$ cat config.mk
export PLATFORM = asap7
export DESIGN_NAME = fmul_issue
export DESIGN_NICKNAME = d
export VERILOG_FILES = /design/src/rtl/fmul_issue.sv
export SDC_FILE = /design/constraint.sdc
export NUM_CORES = 1
export LEC_CHECK = 0
export BUFFER_PORTS_ARGS = -buffer_cell BUFx2_ASAP7_75t_R
export CORE_UTILIZATION = 53
export CORNER = TC
export DETAILED_ROUTE_END_ITERATION = 8
export PLACE_DENSITY = 0.75
export REMOVE_ABC_BUFFERS = 1
export SLEW_MARGIN = 10
export SYNTH_ARGS = -nofsm -noshare
export SYNTH_HDL_FRONTEND = slang
export SYNTH_SLANG_ARGS = --single-unit
$ cat constraint.sdc
# times in ps, capacitances in fF
create_clock -name clk -period 365 [get_ports clk]
set_input_delay 54.75 -clock clk [delete_from_list [all_inputs] [get_ports clk]]
set_output_delay 54.75 -clock clk [all_outputs]
set_load 0.5 [all_outputs]
$ cat src/rtl/fmul_issue.sv
// Operand FIFO and issue sequencer for the multi-cycle fmul unit.
// Turns the handshake-less multiplier into a valid/ready stream stage.
module fmul_issue #(
    parameter int DEPTH = 4,
    parameter int LAT   = 5
) (
    input  logic                       clk,
    input  logic                       reset,
    input  logic                       in_valid,
    output logic                       in_ready,
    input  logic [31:0]                in_x,
    input  logic [31:0]                in_y,
    output logic                       out_valid,
    input  logic                       out_ready,
    output logic [31:0]                out_data,
    output logic                       mul_req,
    output logic [31:0]                mul_x,
    output logic [31:0]                mul_y,
    input  logic [31:0]                mul_rslt,
    output logic [$clog2(DEPTH+1)-1:0] count,
    output logic                       busy
);
    localparam int PW = $clog2(DEPTH);
    localparam int CW = $clog2(DEPTH + 1);
    localparam int TW = $clog2(LAT + 3);
    // mul_rslt lands LAT edges after the req-sampling edge, which is one edge
    // after the pop; capturing one edge later still reads a settled result.
    localparam int CAP_CNT = LAT + 1;

    typedef enum logic [1:0] {IDLE, WAIT, DONE} state_t;

    state_t        state_q, state_d;
    logic [63:0]   mem_q [DEPTH];
    logic [PW-1:0] rd_ptr_q, rd_ptr_d;
    logic [PW-1:0] wr_ptr_q, wr_ptr_d;
    logic [CW-1:0] count_q, count_d;
    logic [TW-1:0] cnt_q, cnt_d;
    logic          mul_req_q, mul_req_d;
    logic          out_valid_q, out_valid_d;
    logic [31:0]   mul_x_q, mul_x_d;
    logic [31:0]   mul_y_q, mul_y_d;
    logic [31:0]   out_data_q, out_data_d;
    logic          full, push, pop;

    always_comb begin
        full        = (count_q == CW'(DEPTH));
        push        = in_valid && !full;
        pop         = 1'b0;
        state_d     = state_q;
        rd_ptr_d    = rd_ptr_q;
        wr_ptr_d    = wr_ptr_q;
        cnt_d       = cnt_q;
        mul_req_d   = 1'b0;
        out_valid_d = out_valid_q;
        mul_x_d     = mul_x_q;
        mul_y_d     = mul_y_q;
        out_data_d  = out_data_q;

        case (state_q)
            IDLE: pop = (count_q != '0);
            WAIT: begin
                if (cnt_q == TW'(CAP_CNT)) begin
                    out_data_d  = mul_rslt;
                    out_valid_d = 1'b1;
                    state_d     = DONE;
                end else begin
                    cnt_d = cnt_q + TW'(1);
                end
            end
            DONE: begin
                if (out_ready) begin
                    out_valid_d = 1'b0;
                    if (count_q != '0) begin
                        pop = 1'b1;
                    end else begin
                        state_d = IDLE;
                    end
                end
            end
            default: state_d = IDLE;
        endcase

        // A pop always issues immediately, so operands only change here.
        if (pop) begin
            {mul_x_d, mul_y_d} = mem_q[rd_ptr_q];
            mul_req_d          = 1'b1;
            cnt_d              = '0;
            state_d            = WAIT;
            rd_ptr_d           = rd_ptr_q + PW'(1);
        end
        if (push) begin
            wr_ptr_d = wr_ptr_q + PW'(1);
        end
        count_d = count_q + CW'(push) - CW'(pop);
    end

    always_ff @(posedge clk) begin
        if (push) begin
            mem_q[wr_ptr_q] <= {in_x, in_y};
        end
    end

    always_ff @(posedge clk) begin
        if (reset) begin
            state_q     <= IDLE;
            rd_ptr_q    <= '0;
            wr_ptr_q    <= '0;
            count_q     <= '0;
            cnt_q       <= '0;
            mul_req_q   <= 1'b0;
            out_valid_q <= 1'b0;
            mul_x_q     <= '0;
            mul_y_q     <= '0;
            out_data_q  <= '0;
        end else begin
            state_q     <= state_d;
            rd_ptr_q    <= rd_ptr_d;
            wr_ptr_q    <= wr_ptr_d;
            count_q     <= count_d;
            cnt_q       <= cnt_d;
            mul_req_q   <= mul_req_d;
            out_valid_q <= out_valid_d;
            mul_x_q     <= mul_x_d;
            mul_y_q     <= mul_y_d;
            out_data_q  <= out_data_d;
        end
    end

    assign in_ready  = !full;
    assign out_valid = out_valid_q;
    assign out_data  = out_data_q;
    assign mul_req   = mul_req_q;
    assign mul_x     = mul_x_q;
    assign mul_y     = mul_y_q;
    assign count     = count_q;
    assign busy      = (state_q != IDLE) || (count_q != '0);
endmodule

==> results of run 1 <==
==> sequential cells by signal, indices dropped and copies added, names as in the netlist, 2 cells and up <==
register and count:
mem_q 256, mul_x 32, mul_y 32, out_data 32, cnt_q 3, count 3
rd_ptr_q 2, state_q 2, wr_ptr_q 2
==> where the power goes <==
group | switching [mW] | total [mW] | internal (mW)
combinational | 1.14 | 2.43 | 1.29
sequential | 0.308 | 2.52 | 2.21
clock | 0.418 | 0.977 | 0.559
total | 1.86 | 5.93 | 4.06
==> path summary, 6_finish.rpt <==
check,slack (ps),to,from,cells after the start
max,40,count[2],count[1],8
min,8,mem_q[2][18],in_y[18],4
max reg2reg,40,count[2],count[1],8
min reg2reg,65,mem_q[2][62],mem_q[2][62],2
==> cell usage after synthesis (all sizes together) <==
library cell	n
DFFHQN	366
OR2	3
OA21	4
BUF	156
XNOR2	3
NOR2	133
OR4	1
OR5	1
NAND3	2
INV	302
AOI21	5
AO21	324
AND3	197
OAI21	1
AND5	1
OR3	66
OA211	166
AND2	4
NAND2	167
AND4	1
FA	1
XOR2	1
==> worst register-to-register path, stage by stage (launching register included) <==
cell                  delay [ps]
DFFHQNx1_ASAP7_75t_R          82
NAND2x2_ASAP7_75t_R           36
OA21x2_ASAP7_75t_R            32
OR2x2_ASAP7_75t_R             25
AOI21x1_ASAP7_75t_R           17
FAx1_ASAP7_75t_R              31
XNOR2x2_ASAP7_75t_R           42
XNOR2x2_ASAP7_75t_R           28
AND2x2_ASAP7_75t_R            19
==> layer usage <==
metal / GRT usage / vias to the layer above
M4: 0.0279 / 146
M6: 0 / 2
M2: 0.288 / 9435
M7: 0 / -
M5: 0.0239 / 2
M3: 0.231 / 1208
M1: - / 6940
==> final cells by class <==
type	count	area, um^2	share of cell area
Sequential cell	366	107	0.392
Multi-Input combinational cell	1081	101	0.370
Timing Repair Buffer	467	35.8	0.131
Inverter	302	13.3	0.0487
Clock buffer	78	11.2	0.0411
Tap cell	154	4.49	0.0165
==> kinds of logic (layout without fill, tap and decap cells) <==
family / after synthesis / count (layout)
compound gates: 500 / 500
xor+xnor: 4 / 4
fa+ha+maj: 1 / 1
buf+inv: 458 / 847
flops: 366 / 366
simple gates: 576 / 576
==> what timing repair did <==
| item | in CTS | in global routing |
|---|---|---|
| setup endpoints to repair | 0 | 0 |
| hold buffers | 199 | 36 |
| hold endpoints to repair | 295 | 58 |
==> Implementation_results.wiki, run 1 <==
{| class="wikitable"
! Metric !! Value
|-
| Horizontal extent of the die || around 23 um
|-
| Die span in y || roughly 23 um
|-
| Filler cells || ~2200
|-
| Number of cell rows || 77
|-
| Share of final-layout standard cells stronger than drive strength 1 || 0.325
|-
| Leakage Power || approximately 230 nW
|-
| Most used cells in the layout excluding fill and tap cells || 457 x BUFx2_ASAP7_75t_R, 363 x DFFHQNx1_ASAP7_75t_R, 314 x AO21x1_ASAP7_75t_R
|-
| Max Clk Rate || 3080 MHz
|-
| Synthesized cell area || around 230 um^2
|-
| Post-route fraction of the period consumed by the critical path || 0.890
|-
| Tot GR Track Use || 0.117
|-
| Worst hold slack after final layout || slightly below 8 ps
|-
| Top routing layer in use || M7
|-
| Final worst clock skew || 8.04 ps
|-
| Placement-stage worst setup slack || slightly above 40 ps
|-
| Max transition margin || 0.323
|-
| Post-DR wirelength/cell || 2.14 um
|-
| Sum of negative setup slack || 0 ps
|-
| Area of the core || 436 um^2
|-
| Slowest-stage cell, CP || DFFHQNx1_ASAP7_75t_R
|-
| CTS Sinks || roughly 370
|-
| Number of failing setup endpoints in the final timing report || 0
|-
| CTS tree || done
|-
| Post-DRT Antenna Nets || 0
|-
| Data arrival time at the worst-slack endpoint || 411 ps
|-
| Final period demand of the worst path || ~320 ps
|-
| Critical path data required time || 451 ps
|-
| Most frequent standard cell in the layout excluding fill and tap cells || BUFx2_ASAP7_75t_R
|-
| Routed wire length || about 5.2 mm
|-
| Post-synthesis adder-cell area fraction || 0.000872
|-
| Synthesized netlist cell count || around 1900
|-
| Die Outline Area || between 500 and 600 um^2
|-
| Clk buf depth || 3
|-
| First-pass iteration count of the detailed router || 4
|-
| Source-to-sink clock delay at the later pin of the worst-skew pair || 102 ps
|-
| Compound-cell area share of the yosys netlist || 0.209
|-
| Placer's final routability congestion estimate || 0.543
|-
| Setup WS post-layout || slightly above 40 ps
|-
| Count of distinct cell types in the synthesized netlist || 27
|-
| Half-perimeter wire length after placement || roughly 2.8 mm
|-
| Cell chain of the critical path || NAND2x2 > OA21x2 > OR2x2 > AOI21x1 > FAx1 > XNOR2x2 > XNOR2x2 > AND2x2
|-
| First-pass GRT wire length || between 8 and 9 mm
|-
| Total setup buffers inserted after CTS || 0
|-
| Worst voltage drop across the vdd grid || about 6.7 mV
|-
| Vias in the first global route || about 16000
|-
| Number of pins exceeding their max-slew limit in the final report || 0
|-
| Top cell by count, worst path || XNOR2x2_ASAP7_75t_R
|-
| Class of the most critical hold timing path || in -> reg
|-
| Congestion Overflow GR || 0
|-
| Kind of cell with the highest combined delay on the critical path || flip-flops
|-
| Total Power || between 5 and 6 mW
|-
| Fraction of post-synthesis cell area in the top cell type by area || 0.456
|-
| Number of vias after detailed routing || approximately 18000
|-
| Max-cap viol count || 0
|-
| Sequential fraction of the synthesis area || 0.456
|-
| Number of top-level pins || 203
|-
| Yosys warning total || 1
|-
| Avg Vias per Cell || 7.24
|-
| Remaining routing DRC violations || 0
|-
| Share of the core filled with cells || 0.625
|-
| Run status || completed
|-
| Flop and latch count out of synthesis || 366
|-
| Buf+Inv Stages, Crit Path || 0
|-
| Cts bufs inserted || 44
|-
| Transition time at the pin with the least slew margin || between 200 and 250 ps
|-
| Dominant combinational cell family by area after synthesis || simple AND/OR/NAND/NOR gates
|-
| Post-CTS clock slew at the launch and capture registers of the worst setup and hold paths || 16 ps
|-
| Type of origin of the critical path || register
|-
| Critical path's largest stage delay || between 80 and 90 ps
|-
| Mean instance size in the synthesized netlist || around 0.12 um^2
|-
| Areal power density over the cells || about 22000 mW/mm^2
|-
| Xor and xnor fraction of the mapped netlist area || 0.00274
|-
| Maximum number of pins on one net before global-route repair || 97
|-
| RSZ-0062 raised after global routing || no
|-
| Max FO, Critical Path || 7
|-
| Resize count post-CTS || 0
|-
| Number of antenna cells inserted || 0
|-
| M3 Routed Length || 2.43 mm
|-
| Clk Tree Root Cell || BUFx4_ASAP7_75t_R
|-
| Critical Path Sink Type || register
|-
| Final #Nets || about 2400
|-
| Number of endpoints with negative hold slack in the final report || 0
|-
| Placed Instance Area || ~240 um^2
|-
| Initial Utilization || 0.537
|-
| Largest cells by area after synthesis || DFFHQNx1_ASAP7_75t_R 46%, AO21x1_ASAP7_75t_R 12%, OA211x2_ASAP7_75t_R 8.3%
|-
| Number of placed instances, taps included || around 2100
|-
| Amount of wire on M4 after detailed routing || a little under 700 um
|-
| Finished Cell Area || roughly 270 um^2
|-
| Basic-gate share of the synthesized area counting and, or, nand and nor cells || 0.217
|-
| Synthesis-to-layout area growth || 16.3%
|-
| Sum of routed wire segments on M2 || around 2.0 mm
|-
| H-tree Lvls || 2
|-
| Number of cells in the finished layout apart from fillers || about 2400
|-
| Port-buffer cells || 202
|-
| Initial drt markers || 439
|-
| Area leader, netlist || DFFHQNx1_ASAP7_75t_R
|-
| Worst setup path category || reg -> reg
|}
No activity file was read; power rests on OpenSTA's default activity.
==> run 2, diff against run 1 <==
CORE_ASPECT_RATIO = 0.8   (was default)
==> Implementation_results.wiki, run 2 (synthesis gave the netlist of run 1 again) <==
{| class="wikitable"
! Metric !! Value
|-
| Post-CTS clock slew at the launch and capture registers of the worst setup and hold paths || 23 ps (was 16 ps)
|-
| Number of pins exceeding their max-slew limit in the final report || 0 (unchanged)
|-
| Type of origin of the critical path || register (unchanged)
|-
| Final #Nets || 2207 (was 2363)
|-
| Half-perimeter wire length after placement || 2.87 mm (was 2.78 mm)
|-
| Post-DRT Antenna Nets || 0 (unchanged)
|-
| Class of the most critical hold timing path || in -> reg (unchanged)
|-
| Share of final-layout standard cells stronger than drive strength 1 || 0.268 (was 0.325)
|-
| Port-buffer cells || 202 (unchanged)
|-
| Congestion Overflow GR || 0 (unchanged)
|-
| H-tree Lvls || 1 (was 2)
|-
| Tot GR Track Use || 0.110 (was 0.117)
|-
| Sum of negative setup slack || 0 ps (unchanged)
|-
| Cts bufs inserted || 20 (was 44)
|-
| Most frequent standard cell in the layout excluding fill and tap cells || DFFHQNx1_ASAP7_75t_R (was BUFx2_ASAP7_75t_R)
|-
| Final period demand of the worst path || 323 ps (was 325 ps)
|-
| First-pass iteration count of the detailed router || 4 (unchanged)
|-
| Worst setup path category || reg -> reg (unchanged)
|-
| Clk Tree Root Cell || BUFx8_ASAP7_75t_R (was BUFx4_ASAP7_75t_R)
|-
| Routed wire length || 4.92 mm (was 5.25 mm)
|-
| CTS tree || done (unchanged)
|-
| Post-DR wirelength/cell || 2.18 um (was 2.14 um)
|-
| Transition time at the pin with the least slew margin || 204 ps (was 217 ps)
|-
| Placer's final routability congestion estimate || 0.558 (was 0.543)
|-
| Area of the core || 437 um^2 (was 436 um^2)
|-
| Total setup buffers inserted after CTS || 0 (unchanged)
|-
| Vias in the first global route || 15457 (was 15963)
|-
| Areal power density over the cells || 22300 mW/mm^2 (was 21800 mW/mm^2)
|-
| Source-to-sink clock delay at the later pin of the worst-skew pair || 92 ps (was 102 ps)
|-
| Max FFs per register || 256 (unchanged)
|-
| Data arrival time at the worst-slack endpoint || 399 ps (was 411 ps)
|-
| Most used cells in the layout excluding fill and tap cells || 363 x DFFHQNx1_ASAP7_75t_R, 314 x AO21x1_ASAP7_75t_R, 302 x BUFx2_ASAP7_75t_R (was 457 x BUFx2_ASAP7_75t_R, 363 x DFFHQNx1_ASAP7_75t_R, 314 x AO21x1_ASAP7_75t_R)
|-
| RSZ-0062 raised after global routing || no (unchanged)
|-
| Number of placed instances, taps included || 2124 (was 2135)
|-
| Clk buf depth || 3 (unchanged)
|-
| Final worst clock skew || 10.8 ps (was 8.04 ps)
|-
| Number of vias after detailed routing || 16731 (was 17733)
|-
| Horizontal extent of the die || 25.5 um (was 23.0 um)
|-
| First-pass GRT wire length || 7.73 mm (was 8.13 mm)
|-
| Leakage Power || 223 nW (was 234 nW)
|-
| Placed Instance Area || 244 um^2 (about the same)
|-
| Number of antenna cells inserted || 0 (unchanged)
|-
| Die span in y || 20.8 um (was 23.0 um)
|-
| Avg Vias per Cell || 7.42 (was 7.24)
|-
| Finished Cell Area || 259 um^2 (was 272 um^2)
|-
| Max FO, Critical Path || 7 (unchanged)
|-
| Die Outline Area || 530 um^2 (was 529 um^2)
|-
| Worst voltage drop across the vdd grid || 7.89 mV (was 6.68 mV)
|-
| Synthesis-to-layout area growth || 10.6% (was 16.3%)
|-
| Register-to-register setup slack || 42 ps (was 40 ps)
|-
| Max Clk Rate || 3100 MHz (was 3080 MHz)
|-
| Number of cells in the finished layout apart from fillers || 2254 (was 2448)
|-
| Initial drt markers || 380 (was 439)
|-
| Critical Path Sink Type || register (unchanged)
|-
| Remaining routing DRC violations || 0 (unchanged)
|-
| Number of top-level pins || 203 (unchanged)
|-
| Maximum number of pins on one net before global-route repair || 118 (was 97)
|-
| Number of cell rows || 69 (was 77)
|-
| Max transition margin || 0.361 (was 0.323)
|-
| Post-route fraction of the period consumed by the critical path || 0.885 (was 0.890)
|-
| Run status || completed (unchanged)
|-
| Number of failing setup endpoints in the final timing report || 0 (unchanged)
|-
| Register with the most flip-flops || mem_q (unchanged)
|-
| Number of endpoints with negative hold slack in the final report || 0 (unchanged)
|-
| Critical path data required time || 441 ps (was 451 ps)
|-
| CTS Sinks || 366 (unchanged)
|-
| Max-cap viol count || 0 (unchanged)
|-
| Initial Utilization || 0.536 (was 0.537)
|}
## run 2: cell type report
class | count | area (um^2)
Fill cell | 2267 | 178
Sequential cell | 366 | 107
Multi-Input combinational cell | 1081 | 101
Timing Repair Buffer | 335 | 26.4
Inverter | 302 | 13.3
Clock buffer | 29 | 7.49
Tap cell | 138 | 4.02
Clock inverter | 3 | 0.277
## run 2: critical path, cell delays in order, from the launching register on
cell and delay [ps]:
DFFHQNx1_ASAP7_75t_R 83, NAND2x2_ASAP7_75t_R 34, OA21x2_ASAP7_75t_R 31, OR2x2_ASAP7_75t_R 24, AOI21x1_ASAP7_75t_R 16, FAx1_ASAP7_75t_R 30
XNOR2x2_ASAP7_75t_R 42, XNOR2x2_ASAP7_75t_R 28, AND2x2_ASAP7_75t_R 19
## run 2: what timing repair did
item                                   4_1_cts  5_1_grt
setup endpoints to repair                    0        3
hold buffers                                98        0
endpoints found under the hold margin      197        0
gates resized for setup                      0        1
## run 2: per-stage QoR
stage	total power [mW]	worst slack [ps]	hold slack, ps	util
6_report	5.77	42.1	4.62	0.593
5_1_grt	5.96	32.7	1.22	0.593
4_1_cts	5.78	44.1	2.45	0.593
3_5_place_dp	4.95	43.8	64.5	0.559
3_3_place_gp	4.92	45.7	64.5	0.559
2_1_floorplan	4.44	-678	49.5	-
## run 2: path summary, 6_finish.rpt
| kind | from | to | cells past startpoint |
|---|---|---|---|
| min reg2reg | mem_q[2][14] | mem_q[2][14] | 2 |
| max reg2reg | count[1] | count[2] | 8 |
| min | in_x[23] | mem_q[0][55] | 3 |
| max | count[1] | count[2] | 8 |
## run 2: routing by layer
layer | GRT usage | routed length [um] | part of all wire
M7 | 0 | 0 | 0
M6 | 0 | 0 | 0
M5 | 0.0187 | 133 | 0.027
M4 | 0.0243 | 579 | 0.12
M3 | 0.221 | 2300 | 0.47
M2 | 0.271 | 1910 | 0.39
## run 2: power by group
group          internal [mW]  switching, mW  total, mW  leakage (nW)
clock network          0.432          0.405      0.836          11.9
registers               2.21          0.311       2.52          83.2
logic                   1.28           1.13       2.41           128
total                   3.92           1.84       5.77           223
==> run 3, diff against run 2 <==
PLACE_DENSITY = 0.78   (was 0.75)
==> Implementation_results.wiki, run 3 (synthesis gave the netlist of run 1 again) <==
{| class="wikitable"
! Metric !! Value
|-
| Cell chain of the critical path || NAND3x1 > BUFx3 > NAND3x1 > XNOR2x2 > NOR2x1 (was NAND2x2 > OA21x2 > OR2x2 > AOI21x1 > FAx1 > XNOR2x2 > XNOR2x2 > AND2x2)
|-
| Share of final-layout standard cells stronger than drive strength 1 || 0.270 (was 0.268)
|-
| Placer's final routability congestion estimate || 0.562 (was 0.558)
|-
| Number of top-level pins || 203 (unchanged)
|-
| Source-to-sink clock delay at the later pin of the worst-skew pair || 94 ps (was 92 ps)
|-
| Die Outline Area || 530 um^2 (unchanged)
|-
| Critical path data required time || 438 ps (was 441 ps)
|-
| Filler cells || 2253 (was 2267)
|-
| Transition time at the pin with the least slew margin || 213 ps (was 204 ps)
|-
| Number of vias after detailed routing || 16782 (was 16731)
|-
| Final worst clock skew || 12.5 ps (was 10.8 ps)
|-
| Number of failing setup endpoints in the final timing report || 0 (unchanged)
|-
| Clk buf depth || 3 (unchanged)
|-
| CTS Sinks || 366 (unchanged)
|-
| Number of cells in the finished layout apart from fillers || 2260 (was 2254)
|-
| Max FFs per register || 256 (unchanged)
|-
| GRT M4 Usage || 0.0235 (was 0.0243)
|-
| Clk Tree Root Cell || BUFx8_ASAP7_75t_R (unchanged)
|-
| H-tree Lvls || 1 (unchanged)
|-
| Initial drt markers || 420 (was 380)
|-
| Avg Vias per Cell || 7.43 (was 7.42)
|-
| M3 track demand over resource in global routing || 0.225 (was 0.221)
|-
| First-pass iteration count of the detailed router || 4 (unchanged)
|-
| Half-perimeter wire length after placement || 2.94 mm (was 2.87 mm)
|-
| Number of cell rows || 69 (unchanged)
|-
| Final period demand of the worst path || 334 ps (was 323 ps)
|-
| Register with the most flip-flops || mem_q (unchanged)
|-
| Worst setup path category || reg -> reg (unchanged)
|-
| Congestion Overflow GR || 0 (unchanged)
|-
| Synthesis-to-layout area growth || 11.1% (was 10.6%)
|-
| Data arrival time at the worst-slack endpoint || 408 ps (was 399 ps)
|-
| M2 track demand over resource || 0.272 (was 0.271)
|-
| First-pass GRT wire length || 7.76 mm (was 7.73 mm)
|-
| Slowest-stage cell, CP || DFFHQNx1_ASAP7_75t_R (unchanged)
|-
| Post-CTS clock slew at the launch and capture registers of the worst setup and hold paths || 20 ps (was 23 ps)
|-
| Cell depth of the worst min-delay path || 3 (unchanged)
|-
| Resize count post-CTS || 0 (unchanged)
|-
| Horizontal extent of the die || 25.5 um (unchanged)
|-
| Maximum number of pins on one net before global-route repair || 123 (was 118)
|-
| Initial Utilization || 0.536 (unchanged)
|-
| Top cell by count, worst path || NAND3x1_ASAP7_75t_R (was XNOR2x2_ASAP7_75t_R)
|-
| Most used cells in the layout excluding fill and tap cells || 363 x DFFHQNx1_ASAP7_75t_R, 314 x AO21x1_ASAP7_75t_R, 305 x BUFx2_ASAP7_75t_R (was 363 x DFFHQNx1_ASAP7_75t_R, 314 x AO21x1_ASAP7_75t_R, 302 x BUFx2_ASAP7_75t_R)
|-
| Class of the most critical hold timing path || in -> reg (unchanged)
|-
| Critical Path Sink Type || register (unchanged)
|-
| Die span in y || 20.8 um (unchanged)
|-
| Remaining routing DRC violations || 0 (unchanged)
|-
| Depth of the most critical reg-to-reg path || 5 (was 8)
|-
| Run status || completed (unchanged)
|-
| Post-DRT Antenna Nets || 0 (unchanged)
|-
| Cts bufs inserted || 20 (unchanged)
|-
| Post-DR wirelength/cell || 2.21 um (was 2.18 um)
|-
| Area of the core || 437 um^2 (unchanged)
|-
| Leakage Power || 225 nW (was 223 nW)
|-
| Tot GR Track Use || 0.111 (was 0.110)
|-
| Number of pins exceeding their max-slew limit in the final report || 0 (unchanged)
|-
| Number of endpoints with negative hold slack in the final report || 0 (unchanged)
|-
| Total Power || 5.82 mW (was 5.77 mW)
|-
| Max Clk Rate || 2990 MHz (was 3100 MHz)
|-
| Most frequent standard cell in the layout excluding fill and tap cells || DFFHQNx1_ASAP7_75t_R (unchanged)
|-
| Number of antenna cells inserted || 0 (unchanged)
|-
| Max transition margin || 0.334 (was 0.361)
|-
| Areal power density over the cells || 22400 mW/mm^2 (was 22300 mW/mm^2)
|-
| Worst hold slack after final layout || 2.89 ps (was 4.62 ps)
|-
| CTS tree || done (unchanged)
|-
| Gr busiest metal || M2 (unchanged)
|-
| Share of the core filled with cells || 0.596 (was 0.593)
|-
| Port-buffer cells || 202 (unchanged)
|-
| Final #Nets || 2210 (was 2207)
|-
| Number of placed instances, taps included || 2125 (was 2124)
|-
| Worst voltage drop across the vdd grid || 5.66 mV (was 7.89 mV)
|-
| RSZ-0062 raised after global routing || no (unchanged)
|-
| Type of origin of the critical path || register (unchanged)
|-
| Max FO, Critical Path || 68 (was 7)
|-
| Post-route fraction of the period consumed by the critical path || 0.916 (was 0.885)
|-
| Max-cap viol count || 0 (unchanged)
|-
| Vias in the first global route || 15435 (was 15457)
|-
| Sum of negative setup slack || 0 ps (unchanged)
|-
| Critical path's largest stage delay || 85 ps (was 83 ps)
|-
| Routed wire length || 5.00 mm (was 4.92 mm)
|}
==> run 3: final cells by class <==
type	count	area [um^2]	share of cell area
Clock buffer	33	8.25	0.0317
Clock inverter	2	0.394	0.00151
Inverter	302	13.3	0.0510
Multi-Input combinational cell	1081	101	0.387
Sequential cell	366	107	0.411
Tap cell	138	4.02	0.0155
Timing Repair Buffer	338	26.7	0.103
==> run 3: worst paths after layout <==
kind | from | to | slack [ps]
min | reset | state_q[0] | 3
min reg2reg | mem_q[2][9] | mem_q[2][9] | 65
max | count[1] | rd_ptr_q[1] | 31
max reg2reg | count[1] | rd_ptr_q[1] | 31
==> run 3: metal layers <==
layer	wire, um	share of wire
M4	569	0.11
M3	2340	0.47
M2	1960	0.39
M7	0	0
M5	131	0.026
M6	0	0
==> run 3: what timing repair did <==
action / in CTS / in global routing
hold buffers: 99 / 0
endpoints found under the hold margin: 214 / 0
setup endpoints to repair: 0 / 0
setup buffers: 0 / 0
==> run 3: critical path, delay by kind of cell, from the launching register on <==
| family | cells | cell delay (ps) |
|---|---|---|
| xor+xnor | 1 | 43 |
| buf+inv | 1 | 77 |
| simple gates | 3 | 90 |
| flops | 1 | 85 |
==> run 3: through the flow <==
step                      setup slack (ps)  area (um^2)
final                                 30.6          260
after global routing                  22.7          260
after CTS                             38.6          260
after detailed placement              39.5          244
after global placement                40.6          244
after floorplan                       -678          221
==> run 3: where the power goes <==
group / total, mW / switching (mW) / internal [mW]
clock network: 0.883 / 0.411 / 0.471
logic: 2.42 / 1.13 / 1.29
registers: 2.52 / 0.309 / 2.21
total: 5.82 / 1.85 / 3.97
